===== src/rtl/pipe_ctrl_pkg.sv =====
// Shared types and constants for the pipeline hazard controller.
package pipe_ctrl_pkg;

    localparam int REG_W          = 5;
    localparam int CNT_W          = 16;
    localparam int FRZ_W          = 8;
    localparam int FREEZE_TIMEOUT = 255;

    typedef enum logic [1:0] {
        RUN      = 2'd0,
        LU_STALL = 2'd1,
        FREEZE   = 2'd2
    } hz_state_t;

endpackage


===== src/rtl/hazard_ctrl_if.sv =====
// Pipeline <-> hazard controller signal bundle; stats outputs exist only with HAZARD_STATS_EN.
interface hazard_ctrl_if;
    import pipe_ctrl_pkg::*;

    logic [REG_W-1:0] id_rs;
    logic [REG_W-1:0] id_rt;
    logic             id_uses_rt;
    logic             ex_mem_read;
    logic [REG_W-1:0] ex_rt;
    logic             branch_taken;
    logic             mem_busy;
    logic             pc_write;
    logic             if_id_write;
    logic             if_id_flush;
    logic             id_ex_bubble;
    logic             pipe_freeze;
    logic [1:0]       state_out;
    logic             timeout_err;
`ifdef HAZARD_STATS_EN
    logic [CNT_W-1:0] stall_cnt;
    logic [CNT_W-1:0] flush_cnt;
    logic [CNT_W-1:0] freeze_cnt;
`endif

    modport master (
        output id_rs, id_rt, id_uses_rt, ex_mem_read, ex_rt, branch_taken, mem_busy,
`ifdef HAZARD_STATS_EN
        input  stall_cnt, flush_cnt, freeze_cnt,
`endif
        input  pc_write, if_id_write, if_id_flush, id_ex_bubble, pipe_freeze,
               state_out, timeout_err
    );

    modport slave (
        input  id_rs, id_rt, id_uses_rt, ex_mem_read, ex_rt, branch_taken, mem_busy,
`ifdef HAZARD_STATS_EN
        output stall_cnt, flush_cnt, freeze_cnt,
`endif
        output pc_write, if_id_write, if_id_flush, id_ex_bubble, pipe_freeze,
               state_out, timeout_err
    );

endinterface


===== src/rtl/sat_counter.sv =====
// Saturating up-counter with synchronous clear (clear wins over increment).
module sat_counter #(
    parameter int WIDTH = 8
) (
    input  logic             clk,
    input  logic             inc,
    input  logic             clr,
    output logic [WIDTH-1:0] count_o
);

    logic [WIDTH-1:0] count_q;

    always_ff @(posedge clk) begin
        if (clr) begin
            count_q <= '0;
        end else if (inc && (count_q != {WIDTH{1'b1}})) begin
            count_q <= count_q + WIDTH'(1);
        end
    end

    assign count_o = count_q;

endmodule


===== src/rtl/hazard_ctrl.sv =====
// Load-use / branch / memory-wait hazard controller with freeze watchdog.
// Optional event counters are built when HAZARD_STATS_EN is defined.
module hazard_ctrl
    import pipe_ctrl_pkg::*;
(
    input logic          clk,
    input logic          rst,
    hazard_ctrl_if.slave hc
);

    hz_state_t        state_q, state_d;
    logic             hz;
    logic             pc_write_d, if_id_write_d, if_id_flush_d, id_ex_bubble_d, pipe_freeze_d;
    logic [FRZ_W-1:0] frz_cnt;
    logic             frz_at_limit;
    logic             timeout_q;

    assign hz = hc.ex_mem_read && (hc.ex_rt != '0) &&
                ((hc.ex_rt == hc.id_rs) || (hc.id_uses_rt && (hc.ex_rt == hc.id_rt)));

    // LU_STALL ignores hz so one load can never cause two stall cycles in a row.
    always_comb begin
        pc_write_d     = 1'b1;
        if_id_write_d  = 1'b1;
        if_id_flush_d  = 1'b0;
        id_ex_bubble_d = 1'b0;
        pipe_freeze_d  = 1'b0;
        state_d        = RUN;
        if (rst) begin
            pc_write_d     = 1'b0;
            if_id_write_d  = 1'b0;
            if_id_flush_d  = 1'b1;
            id_ex_bubble_d = 1'b1;
        end else if (hc.mem_busy) begin
            pc_write_d    = 1'b0;
            if_id_write_d = 1'b0;
            pipe_freeze_d = 1'b1;
            state_d       = FREEZE;
        end else if (hz && (state_q != LU_STALL)) begin
            pc_write_d     = 1'b0;
            if_id_write_d  = 1'b0;
            id_ex_bubble_d = 1'b1;
            state_d        = LU_STALL;
        end else if (hc.branch_taken) begin
            if_id_flush_d = 1'b1;
        end
    end

    always_ff @(posedge clk) begin
        if (rst) begin
            state_q <= RUN;
        end else begin
            state_q <= state_d;
        end
    end

    sat_counter #(.WIDTH(FRZ_W)) u_frz_cnt (
        .clk     (clk),
        .inc     (hc.mem_busy),
        .clr     (rst || !hc.mem_busy),
        .count_o (frz_cnt)
    );

    assign frz_at_limit = (frz_cnt == FRZ_W'(FREEZE_TIMEOUT));

    always_ff @(posedge clk) begin
        if (rst) begin
            timeout_q <= 1'b0;
        end else if (frz_at_limit) begin
            timeout_q <= 1'b1;
        end
    end

    assign hc.pc_write     = pc_write_d;
    assign hc.if_id_write  = if_id_write_d;
    assign hc.if_id_flush  = if_id_flush_d;
    assign hc.id_ex_bubble = id_ex_bubble_d;
    assign hc.pipe_freeze  = pipe_freeze_d;
    assign hc.state_out    = state_q;
    assign hc.timeout_err  = !rst && (timeout_q || frz_at_limit);

`ifdef HAZARD_STATS_EN
    logic [2:0]       stat_inc;
    logic [CNT_W-1:0] stat_cnt [3];

    assign stat_inc = {pipe_freeze_d, if_id_flush_d, id_ex_bubble_d} & {3{!rst}};

    for (genvar gi = 0; gi < 3; gi++) begin : g_stats
        sat_counter #(.WIDTH(CNT_W)) u_stat_cnt (
            .clk     (clk),
            .inc     (stat_inc[gi]),
            .clr     (rst),
            .count_o (stat_cnt[gi])
        );
    end

    assign hc.stall_cnt  = stat_cnt[0];
    assign hc.flush_cnt  = stat_cnt[1];
    assign hc.freeze_cnt = stat_cnt[2];
`endif

endmodule


===== src/flat_wrapper.sv =====
// flat-port wrapper written by rule: the top's interface ports become plain ports
module hazard_ctrl_flat import pipe_ctrl_pkg::*;
  (clk, rst, hc_id_rs, hc_id_rt, hc_id_uses_rt, hc_ex_mem_read, hc_ex_rt, hc_branch_taken, hc_mem_busy, hc_pc_write, hc_if_id_write, hc_if_id_flush, hc_id_ex_bubble, hc_pipe_freeze, hc_state_out, hc_timeout_err);
  hazard_ctrl_if hc_i ();
  input logic clk;
  input logic rst;
  input wire logic [$bits(hc_i.id_rs)-1:0] hc_id_rs;
  input wire logic [$bits(hc_i.id_rt)-1:0] hc_id_rt;
  input wire logic [$bits(hc_i.id_uses_rt)-1:0] hc_id_uses_rt;
  input wire logic [$bits(hc_i.ex_mem_read)-1:0] hc_ex_mem_read;
  input wire logic [$bits(hc_i.ex_rt)-1:0] hc_ex_rt;
  input wire logic [$bits(hc_i.branch_taken)-1:0] hc_branch_taken;
  input wire logic [$bits(hc_i.mem_busy)-1:0] hc_mem_busy;
  output wire logic [$bits(hc_i.pc_write)-1:0] hc_pc_write;
  output wire logic [$bits(hc_i.if_id_write)-1:0] hc_if_id_write;
  output wire logic [$bits(hc_i.if_id_flush)-1:0] hc_if_id_flush;
  output wire logic [$bits(hc_i.id_ex_bubble)-1:0] hc_id_ex_bubble;
  output wire logic [$bits(hc_i.pipe_freeze)-1:0] hc_pipe_freeze;
  output wire logic [$bits(hc_i.state_out)-1:0] hc_state_out;
  output wire logic [$bits(hc_i.timeout_err)-1:0] hc_timeout_err;
  assign hc_i.id_rs = hc_id_rs;
  assign hc_i.id_rt = hc_id_rt;
  assign hc_i.id_uses_rt = hc_id_uses_rt;
  assign hc_i.ex_mem_read = hc_ex_mem_read;
  assign hc_i.ex_rt = hc_ex_rt;
  assign hc_i.branch_taken = hc_branch_taken;
  assign hc_i.mem_busy = hc_mem_busy;
  assign hc_pc_write = hc_i.pc_write;
  assign hc_if_id_write = hc_i.if_id_write;
  assign hc_if_id_flush = hc_i.if_id_flush;
  assign hc_id_ex_bubble = hc_i.id_ex_bubble;
  assign hc_pipe_freeze = hc_i.pipe_freeze;
  assign hc_state_out = hc_i.state_out;
  assign hc_timeout_err = hc_i.timeout_err;
  hazard_ctrl u_core (.clk(clk), .rst(rst), .hc(hc_i));
endmodule

===== config.mk =====
export PLATFORM = asap7
export DESIGN_NAME = hazard_ctrl_flat
export DESIGN_NICKNAME = d
export VERILOG_FILES = /design/src/rtl/pipe_ctrl_pkg.sv /design/src/rtl/hazard_ctrl_if.sv /design/src/rtl/sat_counter.sv /design/src/rtl/hazard_ctrl.sv /design/src/flat_wrapper.sv
export SDC_FILE = /design/constraint.sdc
export NUM_CORES = 1
export LEC_CHECK = 0
export BUFFER_PORTS_ARGS = -buffer_cell BUFx2_ASAP7_75t_R
export CAP_MARGIN = 20
export CORE_UTILIZATION = 43
export CORNER = BC
export DETAILED_ROUTE_END_ITERATION = 16
export MAX_ROUTING_LAYER = M5
export PLACE_DENSITY = 0.71
export SETUP_SLACK_MARGIN = 2.0
export SLEW_MARGIN = 40
export SYNTH_ARGS = -nofsm -noshare
export SYNTH_HDL_FRONTEND = slang
export SYNTH_SLANG_ARGS = --single-unit

===== constraint.sdc =====
# times in ps, capacitances in fF
create_clock -name clk -period 160 [get_ports clk]
set_clock_uncertainty 20 [all_clocks]
set_input_delay 24 -clock clk [delete_from_list [all_inputs] [get_ports clk]]
set_output_delay 24 -clock clk [all_outputs]
set_load 5 [all_outputs]

### Word-level counts from Yosys, hierarchy flattened

Cells that the tools add are included.

* register bits after elaboration: 11
* output and inout bits: 8
* input bits: 21

* equal/unequal tests: 5
* add/subtract/negate cells: 1
* mux-type cells: 14
* reductions and logical operators: 13

Operators by type and width (number)
* 1-bit two-way mux: 13
* 5-bit equality test: 2
* 8-bit by 1-bit adder with 8-bit output, second input constant: 1
* 8-bit equality test, second input constant: 1
* 8-bit inequality test, second input constant: 1
* 1-bit logical AND: 6
* 5-bit nonzero test: 1
* 1-bit logical OR: 3
* 1-bit zero test: 2
* 2-bit two-way mux: 1
* 2-bit by 1-bit inequality test with 1-bit output, second input constant: 1
* 2-bit OR reduction: 1

### Longest topological paths before layout

Gate-level depths: netlist (run 1).

* depth after elaboration: 8
* depth in mapped cells: 5
* depth with buffers taken out: 4

### Modules after synthesis

From an unflattened synthesis (run 1), not the netlist that was laid out.

* cells, all modules: 84
* area total of the unflattened synthesis: 10.454 sq um

By module, submodules not included
* sat_counter: cells an instance 45, area an instance 5.599 sq um, times used 1
* hazard_ctrl: cells an instance 39, area an instance 4.855 sq um, times used 1

### Worst setup path after synthesis (run 1)

No wires, ideal clock.

* path type: input -> output
* start point: input port hc_ex_rt[3]
* end point: output port hc_pc_write
* data arrival time: 152.4 ps
* setup slack: -36.4 ps
* required time: 116.0 ps
* stages on the path: 5
* path through: XNOR2x2 -> AND5x1 -> AO21x2 -> AOI211x1 -> BUFx2

* cells in the longest elaborated chain, start to end: 8

RTL lines
* from (decl): line flat_wrapper.sv:11 `input wire logic [$bits(hc_i.ex_rt)-1:0] hc_ex_rt;`
* 5-bit equality test: line hazard_ctrl.sv:19 `((hc.ex_rt == hc.id_rs) || (hc.id_uses_rt && (hc.ex_rt == hc.id_rt)));`
* 1-bit logical AND: line hazard_ctrl.sv:19
* 1-bit logical OR: line hazard_ctrl.sv:19
* 1-bit logical AND *: line hazard_ctrl.sv:18 `assign hz = hc.ex_mem_read && (hc.ex_rt != '0) &&`
* 1-bit logical AND *: line hazard_ctrl.sv:39 `end else if (hz && (state_q != LU_STALL)) begin`
* 1-bit two-way mux * (3 in a row)
* to (decl): line flat_wrapper.sv:14 `output wire logic [$bits(hc_i.pc_write)-1:0] hc_pc_write;`

Mark *: on every way between the ends. The rest lies on a longest branch, timed or not.

### Worst setup path in the final report (run 1)

* start point: register u_core.u_frz_cnt.count_q[1] (netlist: u_core.u_frz_cnt.count_o[1])
* end point: output port hc_timeout_err

* cells in the longest elaborated chain, start to end: 3

RTL lines
* from (decl): line sat_counter.sv:11 `logic [WIDTH-1:0] count_q;`
* from (signal assigned): line sat_counter.sv:17 `count_q <= count_q + WIDTH'(1);`
* 8-bit equality test: line hazard_ctrl.sv:64 `assign frz_at_limit = (frz_cnt == FRZ_W'(FREEZE_TIMEOUT));`
* 1-bit logical OR: line hazard_ctrl.sv:80 `assign hc.timeout_err = !rst && (timeout_q || frz_at_limit);`
* 1-bit logical AND: line hazard_ctrl.sv:80
* to (decl): line flat_wrapper.sv:20 `output wire logic [$bits(hc_i.timeout_err)-1:0] hc_timeout_err;`

Every way passes these cells.

==> flow_summary.json, run 1 <==
{
  "rsz0062_at_grt": "true",
  "ios": 29,
  "wl_um": 200,
  "comb_power_share": 0.270,
  "io_buffers": 28,
  "synth_cell_types": 23,
  "power_density_nw_per_um2": 16000,
  "maxCapViolCount": 0,
  "period_minus_slack_ps": 196,
  "die-area_um2": 45.9,
  "clk_latency_ps": 30,
  "slowest_stage": "DFFHQNx1",
  "worst_ep_required_time_ps": 116,
  "path_clk_slew_ps": 15,
  "synth_fp_nets": 97,
  "ys_seq_area_frac": 0.327,
  "worstMarginPinSlew_ps": 27.0,
  "core.rowCount": 17,
  "dp_slack_ps": -36.0,
  "root_buffer": "BUFx2",
  "core_area_um2": 21.6,
  "dp_hpwl_um": 159,
  "grt_pass1_vias": 882,
  "avgViaCountPerCell": 5.22,
  "chipWidth_um": 6.77,
  "tritoncts": "done",
  "fillCellCount": 129,
  "layout-drive-gt1-share": 0.653,
  "final-hold-violation-count": 0,
  "final_cells": 158,
  "syn_to_final_growth_pct": 51.8,
  "worstSetupStartpointType": "flip-flop",
  "hp-class": "in -> reg",
  "htreeDepth": 1,
  "gp_congestion": 0.508,
  "drv_slew": 0,
  "clock_sink_count": 11,
  "switching_share": 0.261,
  "die_height_um": 6.77,
  "slowest_delay_ps": 40,
  "crit_type": "reg -> out",
  "grt.overflow.total": 0,
  "dr.pass1.iters": 2,
  "setup_ws_ps": -35.7,
  "ys_seq_elements": 11,
  "crit_chain": "OR4x2 -> NOR2x2 -> OA21x2 -> BUFx6f",
  "synthArstFlopShare": 0,
  "ant_nets": 0,
  "p_sw_w": 0.0000622,
  "status": "complete, but fails checks",
  "final_cell_mix": "BUFx2 (30), BUFx3 (16), INVx1 (13)",
  "seqPwrFrac": 0.442,
  "initialDrtViolationCount": 14,
  "start_util": 0.454,
  "synth_ff_type": "DFFHQNx1",
  "yosys_warnings": 1,
  "cts_buffer_depth": 2,
  "synth.avg_cell_area_um2": 0.129,
  "path_max_fanout": 3,
  "vdd_ir_drop_max_v": 0.00606,
  "p_int_w": 0.000176,
  "failed_checks": "negative setup slack",
  "drc": 0,
  "syn_area_um2": 9.80,
  "utilization": 0.690,
  "grt_pass1_wl_um": 330,
  "numCtsBuffers": 3,
  "cp.arrival_ps": 152,
  "final_common_cell": "BUFx2",
  "cp_top_family": "simple AND/OR/NAND/NOR gates",
  "routedWlPerCell_um": 1.27,
  "crit_buf_inv": 1,
  "fmax_mhz": 5110,
  "setup_viol": 11,
  "grt_util_all_layers": 0.0770,
  "grt_max_degree": 10,
  "clkPwrFrac": 0.288,
  "diodes": 0,
  "nNetsFinal": 146,
  "leakage_nw": 10.6,
  "final.period_utilization": 1.22,
  "placed_cells": 145,
  "vias": 825,
  "syn_inst": 76,
  "slew_headroom": 0.916,
  "end_kind": "output port"
}
-- cells in the mapped netlist (all sizes together), types with 3 or more instances --
| cell type | instances | area share |
|---|---|---|
| DFFHQN | 11 | 0.33 |
| INV | 13 | 0.058 |
| NOR2 | 3 | 0.027 |
| AOI21 | 3 | 0.036 |
| AND2 | 6 | 0.060 |
| OR4 | 3 | 0.033 |
| OA21 | 5 | 0.052 |
| OA211 | 4 | 0.048 |
| XNOR2 | 11 | 0.18 |
| AO21 | 6 | 0.055 |
-- flip-flops by register name (all words and copies together), names as in the netlist --
register / cells
u_core.hc.state_out: 2
u_core.timeout_q: 1
u_core.u_frz_cnt.count_o: 8
-- area by class of cell --
class / count / area [um^2] / area share
timing repair buffer: 45 / 3.73 / 0.251
multi-input combinational: 51 / 6.08 / 0.409
sequential: 11 / 3.21 / 0.216
tap: 34 / 0.991 / 0.0667
clock buffer: 4 / 0.292 / 0.0196
inverter: 13 / 0.569 / 0.0382
-- power groups by stage --
stage                     clock [W]  sequential, W  combinational (W)
after floorplan                   0       0.000110          0.0000372
after global routing      0.0000742       0.000105          0.0000666
after detailed placement          0       0.000109          0.0000606
after CTS                 0.0000700       0.000106          0.0000642
after global placement            0       0.000109          0.0000603
final                     0.0000687       0.000106          0.0000644
-- through the flow --
stage / setup TNS (ps) / cell area, um^2 / hold slack [ps] / total power [W]
2_1_floorplan: -110 / 9.89 / 6.96 / 0.000147
4_1_cts: -240 / 14.5 / 1.33 / 0.000240
3_3_place_gp: -192 / 13.5 / 26.0 / 0.000169
5_1_grt: -263 / 14.9 / 2.64 / 0.000246
6_report: -221 / 14.9 / 1.70 / 0.000239
3_5_place_dp: -201 / 13.5 / 26.1 / 0.000170
-- per-layer routing --
metal  share of wire  track usage  wire length [um]
M7                 0            -                 0
M5             0.095       0.0246                19
M3              0.49        0.116                98
M2              0.34        0.111                68
M6                 0            -                 0
M4             0.070       0.0395                14
-- timing repair --
item,CTS,global route
endpoints found under the hold margin,3,0
setup buffers,2,4
setup endpoints to repair,10,11
hold buffers,3,0
pin swaps,5,3
gates resized for setup,10,2
-- cell families (layout without fill, tap and decap cells) --
logic type | after synthesis | in the layout | share of synthesized area
XOR/XNOR | 12 | 12 | 0.198
flip-flops | 11 | 11 | 0.327
AO/OA/AOI/OAI | 19 | 19 | 0.208
buffers and inverters | 14 | 62 | 0.0655
AND/OR/NAND/NOR | 20 | 20 | 0.201
-- worst paths after layout --
| check | start | cells past startpoint | slack, ps | end |
|---|---|---|---|---|
| setup / recovery | u_core.u_frz_cnt.count_o[1]$_SDFFE_PP0P_ | 4 | -36 | hc_timeout_err |
| hold / removal | hc_mem_busy | 3 | 2 | u_core.hc.state_out[0]$_SDFF_PP0_ |
| setup reg to reg | u_core.u_frz_cnt.count_o[1]$_SDFFE_PP0P_ | 5 | -15 | u_core.u_frz_cnt.count_o[5]$_SDFFE_PP0P_ |
| hold reg to reg | u_core.timeout_q$_SDFFE_PP0P_ | 2 | 27 | u_core.timeout_q$_SDFFE_PP0P_ |
-- worst register-to-register path: stages (launching register included) --
cell and delay, ps:
DFFHQNx1 40, OR4x2 38, BUFx6f 18, OA21x2 21, NAND2x1 11, OA211x2 20
Power figures use the tool's default switching activity.
==> run 2, diff against run 1 <==
--- a/config.mk
+++ b/config.mk
@@ -11,7 +11,7 @@
 export CORNER = BC
 export DETAILED_ROUTE_END_ITERATION = 16
 export MAX_ROUTING_LAYER = M5
-export PLACE_DENSITY = 0.71
+export PLACE_DENSITY = 0.84
 export SETUP_SLACK_MARGIN = 2.0
 export SLEW_MARGIN = 40
 export SYNTH_ARGS = -nofsm -noshare
==> run 2 against run 1 <==
The run still ends with negative setup slack unresolved; routed wire length up 11%; sequential share of layout area down 0.48 points; worst setup slack improved by 0.15 ps; combinational power is 2% higher; global-route usage rose by 1.1 points; final area grew 2.3%; utilization is 1.6 points higher; flip-flop and latch count unchanged; final cell count is 1.9% higher; fmax barely moved.
==> flow_summary.json, run 2 (synthesis gave the netlist of run 1 again) <==
{
  "power_density_nw_per_um2": 15900,
  "path_max_fanout": 3,
  "hold-worst-slack_ps": 1.98,
  "drv_slew": 0,
  "die-area_um2": 45.9,
  "core.rowCount": 17,
  "grt_max_degree": 10,
  "seq_area_um2": 3.21,
  "cp_common_cell": "BUFx3",
  "tritoncts": "done",
  "die_height_um": 6.77,
  "setup_ws_ps": -35.5,
  "layout-drive-gt1-share": 0.661,
  "largest_reg_flops": 8,
  "p_int_w": 0.000177,
  "end_kind": "output port",
  "clock_sink_count": 11,
  "initialDrtViolationCount": 4,
  "syn_to_final_growth_pct": 55.2,
  "leakage_nw": 11.2,
  "clkPwrFrac": 0.293,
  "grt_util_all_layers": 0.0876,
  "dp_hpwl_um": 174,
  "vias": 848,
  "diodes": 0,
  "crit_buf_inv": 3,
  "cp_top_family": "buffers and inverters",
  "clk_latency_ps": 30,
  "cts_buffer_depth": 2,
  "setup_viol": 11,
  "p_sw_w": 0.0000648,
  "worstMarginPinSlew_ps": 25.8,
  "avgViaCountPerCell": 5.27,
  "grt.overflow.total": 0,
  "wl_m2_um": 75,
  "status": "complete, but fails checks",
  "gp_congestion": 0.549,
  "utilization": 0.705,
  "fillCellCount": 115,
  "final_common_cell": "BUFx2",
  "core_area_um2": 21.6,
  "hp-class": "in -> reg",
  "holdPathStages": 3,
  "htreeDepth": 1,
  "slew_headroom": 0.919,
  "slowest_delay_ps": 37,
  "final-hold-violation-count": 0,
  "worstSetupStartpointType": "flip-flop",
  "failed_checks": "negative setup slack",
  "seqPwrFrac": 0.436,
  "grt_pass1_vias": 935,
  "start_util": 0.454,
  "numCtsBuffers": 3,
  "nNetsFinal": 149,
  "final.period_utilization": 1.22,
  "period_minus_slack_ps": 196,
  "worst_ep_required_time_ps": 116,
  "wl_m3_um": 118,
  "chipWidth_um": 6.77,
  "cp.arrival_ps": 152,
  "switching_share": 0.268,
  "vdd_ir_drop_max_v": 0.00700,
  "ios": 29,
  "crit_cells": 5,
  "grt_pass1_wl_um": 370,
  "fmax_mhz": 5110,
  "final_cell_mix": "BUFx2 (27), BUFx3 (21), INVx1 (13)",
  "rsz0062_at_grt": "true",
  "io_buffers": 28,
  "wl_um": 222,
  "crit_type": "reg -> out",
  "maxCapViolCount": 0,
  "routedWlPerCell_um": 1.38,
  "wl_m4_um": 10,
  "slowest_stage": "DFFHQNx1",
  "dp_slack_ps": -36.4,
  "multiInputGateArea_um2": 6.08,
  "drc": 0,
  "root_buffer": "BUFx2",
  "reg2reg_depth": 5,
  "path_clk_slew_ps": 16,
  "dr.pass1.iters": 2,
  "crit_chain": "INVx1 -> OA211x2 -> BUFx3 -> AOI211x1 -> BUFx3",
  "ant_nets": 0,
  "comb_power_share": 0.271
}
[run 2: changes by cell type in the layout (fill, tap and decap cells not counted), sizes merged]
cell	previous run	this run
BUF	49	52
[run 2: path summary, 6_finish.rpt]
path	end	from	slack [ps]
setup / recovery	hc_pc_write	u_core.hc.state_out[1]$_SDFF_PP0_	-36
hold / removal	u_core.hc.state_out[0]$_SDFF_PP0_	hc_mem_busy	2
setup reg to reg	u_core.u_frz_cnt.count_o[5]$_SDFFE_PP0P_	u_core.u_frz_cnt.count_o[3]$_SDFFE_PP0P_	-17
hold reg to reg	u_core.u_frz_cnt.count_o[7]$_SDFFE_PP0P_	u_core.u_frz_cnt.count_o[7]$_SDFFE_PP0P_	27
[run 2: what timing repair did]
item,in CTS,in global routing
hold endpoints to repair,3,0
setup endpoints to repair,10,11
setup buffers,4,5
pin swaps,8,9
hold buffers,3,0
gates resized for setup,15,2
[run 2: through the flow]
| stage | instance area [um^2] | instances | total power, W | setup TNS, ps |
|---|---|---|---|---|
| 2_1_floorplan | 9.89 | 76 | 0.000147 | -110 |
| 3_3_place_gp | 13.7 | 147 | 0.000169 | -168 |
| 3_5_place_dp | 13.7 | 147 | 0.000170 | -188 |
| 4_1_cts | 14.9 | 158 | 0.000241 | -210 |
| 5_1_grt | 15.2 | 161 | 0.000247 | -274 |
| 6_report | 15.2 | 161 | 0.000242 | -228 |
[run 2: power groups by stage]
stage | clock network [W] | registers, W | logic, W
6_report | 0.0000708 | 0.000105 | 0.0000656
5_1_grt | 0.0000736 | 0.000105 | 0.0000677
4_1_cts | 0.0000697 | 0.000106 | 0.0000655
3_5_place_dp | 0 | 0.000109 | 0.0000607
3_3_place_gp | 0 | 0.000109 | 0.0000599
2_1_floorplan | 0 | 0.000110 | 0.0000372
[run 2: worst register-to-register path: cells and delay by family (launching register included)]
| family | cells | stage delay, ps |
|---|---|---|
| AO/OA/AOI/OAI | 2 | 42 |
| buffers and inverters | 1 | 17 |
| AND/OR/NAND/NOR | 2 | 51 |
| flip-flops | 1 | 40 |
[run 2: final cells by class]
type / count / area share
Tap cell: 34 / 0.0652
Timing Repair Buffer: 48 / 0.267
Multi-Input combinational cell: 51 / 0.400
Sequential cell: 11 / 0.211
Clock buffer: 4 / 0.0192
Inverter: 13 / 0.0374
[run 2: layer usage]
metal | GRT usage | part of all wire
M2 | 0.120 | 0.34
M3 | 0.147 | 0.53
M4 | 0.0135 | 0.045
M5 | 0.0463 | 0.081
M6 | - | 0
M7 | - | 0
==> run 3, diff against run 2 <==
--- a/config.mk
+++ b/config.mk
@@ -11,7 +11,7 @@
 export CORNER = BC
 export DETAILED_ROUTE_END_ITERATION = 16
 export MAX_ROUTING_LAYER = M5
-export PLACE_DENSITY = 0.84
+export PLACE_DENSITY = 0.82
 export SETUP_SLACK_MARGIN = 2.0
 export SLEW_MARGIN = 40
 export SYNTH_ARGS = -nofsm -noshare
==> constraint.sdc (replaced) <==
# times in ps, capacitances in fF
create_clock -name clk -period 240 [get_ports clk]
set_clock_uncertainty 20 [all_clocks]
set_input_delay 36 -clock clk [delete_from_list [all_inputs] [get_ports clk]]
set_output_delay 36 -clock clk [all_outputs]
set_load 5 [all_outputs]
==> run 3 against run 2 <==
The run now ends clean; worst hold slack better by 5.3 ps; flip-flop and latch count unchanged; final area down 14%; routed wire length down 18%; utilization down 10 points; largest cell class unchanged; largest power group unchanged.
==> flow_summary.json, run 3 (synthesis gave the netlist of run 1 again) <==
{
  "status": "completed",
  "reg2reg_slack_ps": 69,
  "utilization": 0.605,
  "seq_area_um2": 3.21,
  "top_layer_used": "M5",
  "dr.pass1.iters": 3,
  "wl_m3_um": 87,
  "slowest_stage": "DFFHQNx1",
  "leakage_nw": 8.20,
  "worstMarginPinSlew_ps": 31.6,
  "worstSetupStartpointType": "flip-flop",
  "maxCapViolCount": 0,
  "hp-class": "in -> reg",
  "root_buffer": "BUFx2",
  "reg2reg_depth": 4,
  "final.period_utilization": 0.959,
  "core.rowCount": 17,
  "setup_viol": 0,
  "r2r_end": "u_core.u_frz_cnt.count_o[5]$_SDFFE_PP0P_",
  "clk_latency_ps": 29,
  "clock_sink_count": 11,
  "wl_m4_um": 13,
  "crit_chain": "OR4x2 -> NOR2x1 -> OA21x2 -> BUFx2",
  "path_clk_slew_ps": 15,
  "grt_max_degree": 10,
  "crit_type": "reg -> out",
  "multiInputGateArea_um2": 5.95,
  "vdd_ir_drop_max_v": 0.00370,
  "numCtsBuffers": 3,
  "power_density_nw_per_um2": 11800,
  "diodes": 0,
  "worstSetupEndpoint": "hc_timeout_err",
  "drv_slew": 0,
  "cp_top_family": "simple AND/OR/NAND/NOR gates",
  "fmax_mhz": 4340,
  "setup_ws_ps": 9.79,
  "dp_slack_ps": 19.1,
  "rsz0062_at_grt": "false",
  "grt_pass1_wl_um": 316,
  "grt_pass1_vias": 795,
  "drc": 0,
  "grt.overflow.total": 0,
  "slowest_delay_ps": 47,
  "period_minus_slack_ps": 230,
  "tritoncts": "done",
  "final_cells": 141,
  "syn_to_final_growth_pct": 33.2,
  "end_kind": "output port",
  "layout-drive-gt1-share": 0.570,
  "slew_headroom": 0.901,
  "io_buffers": 28,
  "vias": 737,
  "gp_congestion": 0.537,
  "core_area_um2": 21.6,
  "placed_cells": 137,
  "ant_nets": 0,
  "start_util": 0.454,
  "critical_path.startpoint": "u_core.u_frz_cnt.count_o[0]$_SDFFE_PP0P_",
  "crit_cells": 4,
  "htreeDepth": 1,
  "path_max_fanout": 6,
  "wl_um": 183,
  "largest_reg_flops": 8,
  "ios": 29,
  "cts_setup_buffers": 0,
  "final_common_cell": "BUFx2",
  "chipWidth_um": 6.77,
  "grt_util_all_layers": 0.0739,
  "fillCellCount": 116,
  "cp.arrival_ps": 174,
  "regToRegStartpoint": "u_core.u_frz_cnt.count_o[0]$_SDFFE_PP0P_",
  "final_cell_mix": "BUFx2 (32), INVx1 (13), DFFHQNx1 (11)",
  "dp_hpwl_um": 158,
  "die-area_um2": 45.9,
  "wl_m2_um": 70,
  "routedWlPerCell_um": 1.30,
  "cts_buffer_depth": 2,
  "hold-worst-slack_ps": 7.25,
  "finalSetupTns_ps": 0,
  "worst_ep_required_time_ps": 184,
  "post_cts_resized": 0,
  "die_height_um": 6.77,
  "crit_buf_inv": 1,
  "cts_hold_buf": 0,
  "initialDrtViolationCount": 11,
  "nNetsFinal": 129,
  "final-hold-violation-count": 0,
  "avgViaCountPerCell": 5.23
}
[run 3: cell count changes in the layout (fill, tap and decap cells not counted), sizes merged]
cell and delta:
BUF -20
[run 3: worst min path at each step]
stage,startpoint,end,slack [ps],cells after the start
6_report,hc_mem_busy,u_core.hc.state_out[1]$_SDFF_PP0_,7,2
5_1_grt,hc_mem_busy,u_core.hc.state_out[1]$_SDFF_PP0_,7,2
4_1_cts,hc_mem_busy,u_core.hc.state_out[1]$_SDFF_PP0_,7,2
3_5_place_dp,u_core.u_frz_cnt.count_o[7]$_SDFFE_PP0P_,u_core.u_frz_cnt.count_o[7]$_SDFFE_PP0P_,19,1
3_3_place_gp,u_core.u_frz_cnt.count_o[7]$_SDFFE_PP0P_,u_core.u_frz_cnt.count_o[7]$_SDFFE_PP0P_,18,1
2_1_floorplan,u_core.u_frz_cnt.count_o[7]$_SDFFE_PP0P_,u_core.u_frz_cnt.count_o[7]$_SDFFE_PP0P_,17,1
[run 3: report_power, final]
group          internal [W]  switching [W]  total [W]
sequential        0.0000699    0.000000885  0.0000708
clock             0.0000221      0.0000236  0.0000457
combinational     0.0000218      0.0000160  0.0000378
[run 3: metrics by stage]
| stage | power, W | instance area (um^2) |
|---|---|---|
| 3_5_place_dp | 0.000111 | 12.8 |
| 3_3_place_gp | 0.000111 | 12.8 |
| 6_report | 0.000154 | 13.0 |
| 2_1_floorplan | 0.0000976 | 9.80 |
| 5_1_grt | 0.000159 | 13.0 |
| 4_1_cts | 0.000155 | 13.0 |
[run 3: routing by layer]
| metal | vias up | global-route usage |
|---|---|---|
| M2 | 365 | 0.117 |
| M7 | - | - |
| M4 | 15 | 0.0250 |
| M1 | 315 | - |
| M6 | 0 | - |
| M3 | 42 | 0.107 |
| M5 | 0 | 0.0305 |
[run 3: cell type report]
| type | instances | share of cell area |
|---|---|---|
| flip-flops and latches | 11 | 0.246 |
| clock buffers | 4 | 0.0223 |
| repair buffers | 28 | 0.156 |
| well taps | 34 | 0.0760 |
| multi-input cells | 51 | 0.456 |
| inverters | 13 | 0.0436 |
[run 3: worst register-to-register path: stages (launching register included)]
cell	delay (ps)
DFFHQNx1	47
OR4x2	43
OA21x2	24
NAND2x1	11
OA211x2	20
